<file path="src/rtl/stopwatch_ctrl.sv">
// Stopwatch control sequencer: tick divider, pushbutton conditioning and the
// IDLE/RUN/PAUSE/LAP state machine that drives the digit counter datapath.
module stopwatch_ctrl #(
    parameter int unsigned CLK_HZ    = 50_000_000,
    parameter int unsigned TICK_HZ   = 1000,
    parameter int unsigned DB_CYCLES = 500_000
) (
    input  logic       clk,
    input  logic       reset,
    input  logic       btn_ss_n,
    input  logic       btn_lap_n,
    input  logic       btn_clr_n,
    output logic       tick,
    output logic       count_en,
    output logic       count_clr,
    output logic       disp_hold,
    output logic [1:0] state
);

    localparam int unsigned DIV  = CLK_HZ / TICK_HZ;
    localparam int unsigned DivW = (DIV > 1) ? $clog2(DIV) : 1;
    localparam int unsigned DbW  = (DB_CYCLES > 1) ? $clog2(DB_CYCLES) : 1;

    localparam logic [DivW-1:0] DivLast = DivW'(DIV - 1);
    localparam logic [DbW-1:0]  DbLast  = DbW'(DB_CYCLES - 1);

    typedef enum logic [1:0] {
        StIdle  = 2'b00,
        StRun   = 2'b01,
        StPause = 2'b10,
        StLap   = 2'b11
    } state_e;

    logic [DivW-1:0] div_q;
    logic            tick_q;

    // Button bit order: 0 = start/stop, 1 = lap, 2 = clear.
    logic [2:0]     btn_raw_n;
    logic [2:0]     sync1_q;
    logic [2:0]     sync2_q;
    logic [2:0]     db_level_q;
    logic [2:0]     db_prev_q;
    logic [2:0]     armed_q;
    logic [2:0]     press;
    logic [DbW-1:0] db_cnt_q [3];
    logic [1:0]     fill_q;
    logic           fill_done;

    state_e state_q, state_d;
    logic   count_en_q, count_en_d;
    logic   count_clr_q, count_clr_d;
    logic   ev_ss, ev_lap, ev_clr;

    assign btn_raw_n = {btn_clr_n, btn_lap_n, btn_ss_n};

    // Free-running tick divider; never touched by the FSM.
    always_ff @(posedge clk or posedge reset) begin
        if (reset) begin
            div_q  <= '0;
            tick_q <= 1'b0;
        end else begin
            tick_q <= (div_q == DivLast);
            div_q  <= (div_q == DivLast) ? '0 : div_q + DivW'(1);
        end
    end

    // Synchronized level only reflects the pins after both flops have refilled.
    assign fill_done = (fill_q == 2'd2);

    // Synchronize, debounce and arm each button.
    always_ff @(posedge clk or posedge reset) begin
        if (reset) begin
            sync1_q    <= '1;
            sync2_q    <= '1;
            db_level_q <= '1;
            db_prev_q  <= '1;
            armed_q    <= '0;
            fill_q     <= '0;
            for (int i = 0; i < 3; i++) begin
                db_cnt_q[i] <= '0;
            end
        end else begin
            sync1_q   <= btn_raw_n;
            sync2_q   <= sync1_q;
            db_prev_q <= db_level_q;
            if (!fill_done) begin
                fill_q <= fill_q + 2'd1;
            end else begin
                // A button held through reset never arms until seen released.
                armed_q <= armed_q | sync2_q;
            end
            for (int i = 0; i < 3; i++) begin
                if (sync2_q[i] == db_level_q[i]) begin
                    db_cnt_q[i] <= '0;
                end else if (db_cnt_q[i] == DbLast) begin
                    db_cnt_q[i]   <= '0;
                    db_level_q[i] <= sync2_q[i];
                end else begin
                    db_cnt_q[i] <= db_cnt_q[i] + DbW'(1);
                end
            end
        end
    end

    assign press  = armed_q & db_prev_q & ~db_level_q;
    assign ev_ss  = press[0];
    assign ev_lap = press[1];
    assign ev_clr = press[2];

    // Next state and strobes; events ignored in a state do not block lower ones.
    always_comb begin
        state_d     = state_q;
        count_clr_d = 1'b0;
        unique case (state_q)
            StIdle: begin
                if (ev_clr) begin
                    count_clr_d = 1'b1;
                end else if (ev_ss) begin
                    state_d = StRun;
                end
            end
            StRun: begin
                if (ev_ss) begin
                    state_d = StPause;
                end else if (ev_lap) begin
                    state_d = StLap;
                end
            end
            StPause: begin
                if (ev_clr) begin
                    state_d     = StIdle;
                    count_clr_d = 1'b1;
                end else if (ev_ss) begin
                    state_d = StRun;
                end
            end
            StLap: begin
                if (ev_ss) begin
                    state_d = StPause;
                end else if (ev_lap) begin
                    state_d = StRun;
                end
            end
            default: state_d = StIdle;
        endcase
        // Uses the pre-transition state so a coincident tick still counts.
        count_en_d = tick_q && ((state_q == StRun) || (state_q == StLap)) && !count_clr_d;
    end

    // State and output strobe registers.
    always_ff @(posedge clk or posedge reset) begin
        if (reset) begin
            state_q     <= StIdle;
            count_en_q  <= 1'b0;
            count_clr_q <= 1'b0;
        end else begin
            state_q     <= state_d;
            count_en_q  <= count_en_d;
            count_clr_q <= count_clr_d;
        end
    end

    assign tick      = tick_q;
    assign count_en  = count_en_q;
    assign count_clr = count_clr_q;
    assign disp_hold = (state_q == StLap);
    assign state     = state_q;

endmodule
</file>
<file path="config.mk">
export PLATFORM = ihp-sg13g2
export DESIGN_NAME = stopwatch_ctrl
export DESIGN_NICKNAME = d
export VERILOG_FILES = /design/src/rtl/stopwatch_ctrl.sv
export SDC_FILE = /design/constraint.sdc
export NUM_CORES = 1
export LEC_CHECK = 0
export ABC_CLOCK_PERIOD_IN_PS = 2150
export BUFFER_PORTS_ARGS = -buffer_cell sg13g2_buf_1
export CORE_ASPECT_RATIO = 1.75
export CORE_MARGIN = 30
export CORE_UTILIZATION = 40
export DETAILED_ROUTE_END_ITERATION = 12
export SLEW_MARGIN = 20
export SYNTH_ARGS = -nofsm -noshare
export SYNTH_HDL_FRONTEND = slang
export SYNTH_SLANG_ARGS = --single-unit
</file>
<file path="constraint.sdc">
create_clock -name clk -period 2.15 [get_ports clk]
set_input_delay 0.43 -clock clk [delete_from_list [all_inputs] [get_ports clk]]
set_output_delay 0.43 -clock clk [all_outputs]
set_load 0.005 [all_outputs]
</file>
==> results of run 1 <==
## sequential cells by signal, indices dropped and copies added, names as in the netlist
name and count:
state 2, sync2_q 3, armed_q 3, sync1_q 3, fill_q 2, db_level_q 3, div_q 16, count_clr 1
tick 1, count_en 1, db_prev_q 3, db_cnt_q 57
## stage by stage
step	total power, uW	worst slack, ps	utilization	instances	area [sq um]
final	4078	784.5	0.4462	463	8887
after global routing	4182	714.3	0.4462	463	8887
after CTS	4109	815.7	0.4462	463	8887
after detailed placement	2478	833.8	0.4083	445	8132
after global placement	2476	851.5	0.4083	445	8132
after floorplan	2464	682.3	-	443	8179
## report_power, final
group	internal, uW	total [uW]	switching, uW
Clock	1110	1620	507
Sequential	2390	2400	12.6
Combinational	14.9	53.2	38.3
Total	3520	4080	558
## Yosys cell counts
cell type  count
a21o_1         1
a21oi_1        7
a221oi_1       1
and2_1         3
and3_1         1
and4_1         5
buf_1         17
buf_2         12
buf_4          1
buf_8          2
dfrbpq_1      95
inv_1         23
mux2_1         6
nand2_1       23
nand2_2        1
nand2b_1       4
nand3_1       16
nand3b_1       3
nand4_1       21
nor2_1        62
nor2b_1        7
nor3_1        18
nor4_1        25
nor4_2         1
o21ai_1       10
or2_1          4
or3_1          3
or4_1          5
xnor2_1       46
xor2_1        20
## cells in the final DEF (no fill, tap or decap)
master	count
and2_1	3
a21oi_1	7
buf_8	1
and3_1	1
and4_1	5
nor2_1	62
nand2_1	23
nand4_1	21
or4_1	5
dfrbpq_1	95
a21o_1	1
inv_1	23
or2_1	4
xor2_1	20
o21ai_1	10
nand2_2	1
buf_16	16
a221oi_1	1
or3_1	3
nand3_1	16
nand3b_1	3
nor2b_1	7
nor4_1	25
nor3_1	18
buf_1	34
inv_2	1
mux2_1	6
nand2b_1	4
nor4_2	1
xnor2_1	46
## critical path: cells and delay by family, from the launching register on
kind | cells | cell delay (ps)
and+or+nand+nor | 3 | 790
muxes | 1 | 240
DFF | 1 | 220
## path summary, 6_finish.rpt
check / from / to / cells after the start
worst max-delay path: db_cnt_q[15] / db_level_q[2] / 4
worst min-delay path: sync1_q[1] / sync2_q[1] / 0
worst max register to register: db_cnt_q[15] / db_level_q[2] / 4
worst min register to register: sync1_q[1] / sync2_q[1] / 0
max in group asynchronous: reset / db_cnt_q[34] / 4
min in group asynchronous: reset / db_cnt_q[49] / 2
## cell type report
cell class              count  area [sq um]  share of cell area
clock buffers              17         749.3             0.08432
flip-flops and latches     95          4654              0.5237
multi-input cells         293          3104              0.3493
clock inverters             1         5.443           0.0006125
repair buffers             34         246.8             0.02777
inverters                  23         127.0             0.01429
## cells by family (layout without fill, tap and decap cells)
kind of cell	after synthesis	count (layout)	synth area share
AND/OR/NAND/NOR	202	202	0.2270
flip-flops	95	95	0.5691
XOR/XNOR	66	66	0.1172
buffers and inverters	55	75	0.05125
AO/OA/AOI/OAI	19	19	0.02219
multiplexers	6	6	0.01331
## per-layer routing
layer,vias up,GRT usage,wire length (microns)
Metal1,1606,-,-
Metal2,1371,0.1023,6150
Metal3,69,0.05366,4269
Metal4,2,0.0007500,330
Metal5,-,0,8
==> results.toml, run 1 <==
[status]
status = "finished with violations"
violations = "max-fanout violations"

[clocking]
clk_path_buf_depth = 2
path_clk_slew_ps = 30
clockRootBuffer = "buf_8"
postCtsSetupBuffers = 0
htree_levels = 4
cts_resized = 0
worstSkewPairLatency_ps = 300
cts_tree = "done"
clock_sinks = 95
cts-hold-fix-buffers = 0
cts_buffers = 17

[routing]
postRouteAntennaNets = 0
drtIter0Drc = 201
wl_per_cell_microns = 23.24
viasPerCell = 6.583
drc = 0
dr.pass1.iters = 4
route.final.wire_length_microns = 10760
vias = 3048

[critical_path]
arrival_ps = 1540
ff2ff_setup_slack_ps = 780
path_class = "flip-flop to flip-flop"
worstSetupStartpointType = "flip-flop"
end_kind = "flip-flop"
crit_slowest_cell = "nor4_2"
crit_fanout = 8
critPathMaxStageDelay_ps = 390
cp_cell_sequence = "nand3_1 > or4_1 > nor4_2 > mux2_1"
cp.required_ps = 2320

[logic_synthesis]
netlist_instances = 443
syn-cell-area_sq_mm = 0.008178
synth_seq_cells = 95
avgSynthCellArea_sq_um = 18.46
synth_seq_area_share = 0.5691
synth_nets = 448
synth_cell_types = 30
synth_top_area_cell = "dfrbpq_1"
yosysWarnings = 1
netlist_top_cells_area = "dfrbpq_1 57%, xnor2_1 8.2%, nor2_1 5.5%, xor2_1 3.6%, nor4_1 3.3%"
synth.top_cell.area_share = 0.5691

[timing]
timing.setup.tns_ps = 0
worst_pin_slew_ps = 420.5
clock_skew_ps = 7.090
rsz0062_at_grt = "no"
fin_crit_sh = 0.6351
fanout_violations = 1
period_minus_slack_ps = 1365
finalHoldViolCount = 0
setup_viol = 0
fmax_ghz = 0.7323
drv_slew = 0
slew_headroom = 0.8323
hold_slack_ps = 192.6

[grt]
overflow = 0
grt_max_degree = 17
antenna_found_initial = 0
grt_first_pass_wirelength_microns = 18420
grtUsageTotal = 0.03776
grt_pass1_vias = 3105

[floorplan]
core_area_sq_mm = 0.01991
dieArea_sq_mm = 0.04188
nWellTaps = 0
io_pins = 11
dieWidth_microns = 168.1
num_rows = 49
initial_core_util = 0.4106
die_y_microns = 249.1

[finish]
num-nets-final = 469
diodes = 0
layout-drive-gt1-share = 0.04320
syn2layout_area_growth_pct = 8.675
nFillCells = 1151

[placement]
place_congestion = 0.4809
numPortBuffers = 10
hpwlAfterDp_microns = 7993

[power]
power_density_mw_per_mm2 = 458.9
p_leak_uw = 0.7350
worst_ir_drop_vdd_uv = 5308

[run]
maxCapViolCount = 0

[min_path]
hold_path.class = "flip-flop to flip-flop"
Power figures use the tool's default switching activity.
==> run 2: changes to the inputs <==
--- a/config.mk
+++ b/config.mk
@@ -5,7 +5,8 @@
 export SDC_FILE = /design/constraint.sdc
 export NUM_CORES = 1
 export LEC_CHECK = 0
-export ABC_CLOCK_PERIOD_IN_PS = 2150
+export ABC_AREA = 1
+export ABC_CLOCK_PERIOD_IN_PS = 1100
 export BUFFER_PORTS_ARGS = -buffer_cell sg13g2_buf_1
 export CORE_ASPECT_RATIO = 1.75
 export CORE_MARGIN = 30
==> constraint.sdc (replaced) <==
create_clock -name clk -period 1.1 [get_ports clk]
set_input_delay 0.22 -clock clk [delete_from_list [all_inputs] [get_ports clk]]
set_output_delay 0.22 -clock clk [all_outputs]
set_load 0.005 [all_outputs]
==> run 2 against run 1 <==
Compared with the run above: the run ends with max-fanout violations, negative setup slack unresolved; clock power grew 110%; worst hold slack worse by 160 ps; clock skew fell by 1.8 ps; largest cell class unchanged; largest power group unchanged; highest routed layer is now Metal4.
==> results.toml, run 2 <==
[status]
status = "finished with violations"
violations = "max-fanout violations, negative setup slack"

[critical_path]
arrival_ps = 1630
critPathMaxStageDelay_ps = 190
path_buf_inv = 0
worstSetupStartpointType = "flip-flop"
crit_family = "simple AND/OR/NAND/NOR gates"
ff2ff_setup_slack_ps = -350
path_class = "flip-flop to flip-flop"
end_kind = "flip-flop"
cp.required_ps = 1280
cp_cell_sequence = "nand3_1 > nor2b_2 > nand2_2 > nor2b_2 > nand2_2 > nor3_2 > nand2_2 > nor2b_2 > nand2_2 > nor3_2 > nand2_2 > nor2_2 > nand2_1 > nand2_1 > nor2_1"
crit_fanout = 4
cpMostUsedCell = "nand2_2"
crit_slowest_cell = "dfrbpq_1"

[power]
intPower_uw = 7012
power_density_mw_per_mm2 = 825.3
power.switching_uw = 1146
pwr-share-comb = 0.018
switching_share = 0.1404
p_clk_frac = 0.408
seqPwrFrac = 0.574
p_total_uw = 8158
worst_ir_drop_vdd_uv = 9165
p_leak_uw = 0.5877

[logic_synthesis]
synth_seq_cells = 95
netlist_instances = 428
synth_nets = 433
synth_cell_types = 23
yosysMostFrequentCell = "dfrbpq_1"
synth.top_cell.area_share = 0.6170
synth_comb_area_leader = "simple AND/OR/NAND/NOR gates"
synth_seq_area_share = 0.6170
synth_compound_area_frac = 0.01203
synth_top_area_cell = "dfrbpq_1"
netlist_top_cells_area = "dfrbpq_1 62%, nor2_1 7.4%, nor3_1 6.5%, inv_1 4.8%, nor3_2 2.6%"
avgSynthCellArea_sq_um = 17.62
muxShareOfSynthArea = 0.007217
yosysWarnings = 1
synth_xor_area_frac = 0.02694
synthSimpleGateAreaFrac = 0.2855
ys.flop_type = "dfrbpq_1"
syn-cell-area_sq_mm = 0.007542
synth_commonest_cells = "95 x dfrbpq_1, 77 x nor2_1, 67 x inv_1, 54 x nor3_1, 26 x nand2_1"

[clocking]
path_clk_slew_ps = 30
worstSkewPairLatency_ps = 300
cts_tree = "done"
clockRootBuffer = "buf_8"
cts-hold-fix-buffers = 0
clk_path_buf_depth = 2
htree_levels = 4
cts_buffers = 17
clock_sinks = 95

[grt]
busiest_layer = "Metal2"
use_metal4 = 0.0009033
overflow = 0
grtUsagemetal2 = 0.1241
antenna_found_initial = 0
grt_first_pass_wirelength_microns = 20360
grt_pass1_vias = 3414
grtUsageTotal = 0.04456
use_metal3 = 0.06006
grt_max_degree = 17

[floorplan]
dieArea_sq_mm = 0.03958
die_y_microns = 241.7
core_area_sq_mm = 0.01833
dieWidth_microns = 163.8
nWellTaps = 0
num_rows = 47
io_pins = 11
initial_core_util = 0.4114

[timing]
clock_skew_ps = 5.277
timing.setup.tns_ps = -6714
rsz0062_at_grt = "yes"
drv_slew = 0
hold_slack_ps = 33.12
fin_crit_sh = 1.322
fmax_ghz = 0.6876
period_minus_slack_ps = 1454
slew_headroom = 0.9208
fanout_violations = 1
setup_slack_ps = -354.3
worst_pin_slew_ps = 198.6
setup_viol = 33
finalHoldViolCount = 0

[finish]
num-nets-final = 596
nFillCells = 1006
top_register = "db_cnt_q"
diodes = 0
layout_common_cells = "120 x buf_1, 85 x dfrbpq_1, 59 x nor2_1, 57 x inv_1"
stdcell_count = 601
largest_reg_flops = 57
syn2layout_area_growth_pct = 31.06
largestRegisters = "db_cnt_q: 57 flops, div_q: 16 flops"
final_common_cell = "buf_1"
layout-drive-gt1-share = 0.2762

[routing]
wl_per_cell_microns = 20.28
drtIter0Drc = 120
dr.pass1.iters = 4
vias = 3281
drc = 0
postRouteAntennaNets = 0
route.final.wire_length_microns = 12190
metal2_length_microns = 7595
wl_metal3_microns = 4348
viasPerCell = 5.459
metal4_length_microns = 243

[placement]
numPortBuffers = 10
placed_cells = 551
place_congestion = 0.4760
hpwlAfterDp_microns = 8700

[run]
maxCapViolCount = 0

[min_path]
hold_path.class = "primary input to flip-flop"
==> run 2: cell type report <==
class / instances / area [sq um] / area share
flip-flops and latches: 95 / 4672 / 0.4727
clock inverters: 1 / 5.443 / 0.0005507
multi-input cells: 263 / 2800 / 0.2832
clock buffers: 28 / 829.2 / 0.08388
inverters: 67 / 388.3 / 0.03928
repair buffers: 147 / 1190 / 0.1204
==> run 2: worst paths after layout <==
kind                         startpoint      endpoint  depth (start not counted)
max                        db_cnt_q[21]  db_cnt_q[35]                         15
min                           btn_lap_n    sync1_q[1]                          2
max reg2reg                db_cnt_q[21]  db_cnt_q[35]                         15
min reg2reg                  sync1_q[2]    sync2_q[2]                          0
max in group asynchronous         reset     div_q[14]                          4
min in group asynchronous         reset  db_cnt_q[22]                          3
==> run 2: cell families (layout without fill, tap and decap cells) <==
kind of cell | Yosys count | in the layout
AND/OR/NAND/NOR | 236 | 236
flip-flops | 95 | 95
buffers and inverters | 70 | 243
XOR/XNOR | 14 | 14
AO/OA/AOI/OAI | 10 | 10
multiplexers | 3 | 3
==> run 2: repair_timing <==
| action | 4_1_cts | 5_1_grt |
|---|---|---|
| setup endpoints to repair | 38 | 52 |
| hold endpoints to repair | 0 | 0 |
| pin swaps | 21 | 20 |
| setup buffers | 38 | 20 |
| resized for setup | 35 | 59 |
==> run 2: through the flow <==
| stage | instance area (sq um) | utilization | setup WS [ps] |
|---|---|---|---|
| 3_3_place_gp | 8511 | 0.4642 | -311.9 |
| 3_5_place_dp | 8511 | 0.4642 | -329.6 |
| 6_report | 9885 | 0.5391 | -354.3 |
| 4_1_cts | 9687 | 0.5284 | -327.9 |
| 2_1_floorplan | 7571 | - | -330.0 |
| 5_1_grt | 9885 | 0.5391 | -489.5 |
==> run 2: power groups by stage <==
stage,Sequential [uW],Clock (uW),Combinational [uW]
2_1_floorplan,4720,0,67.8
3_3_place_gp,4720,0,134
3_5_place_dp,4720,0,138
4_1_cts,4680,3380,141
5_1_grt,4680,3500,163
6_report,4680,3330,145
==> run 2: metal layers <==
metal   vias to the layer above  share of wire
Metal5                        -              0
Metal1                     1804              -
Metal3                       41           0.36
Metal4                        0          0.020
Metal2                     1436           0.62
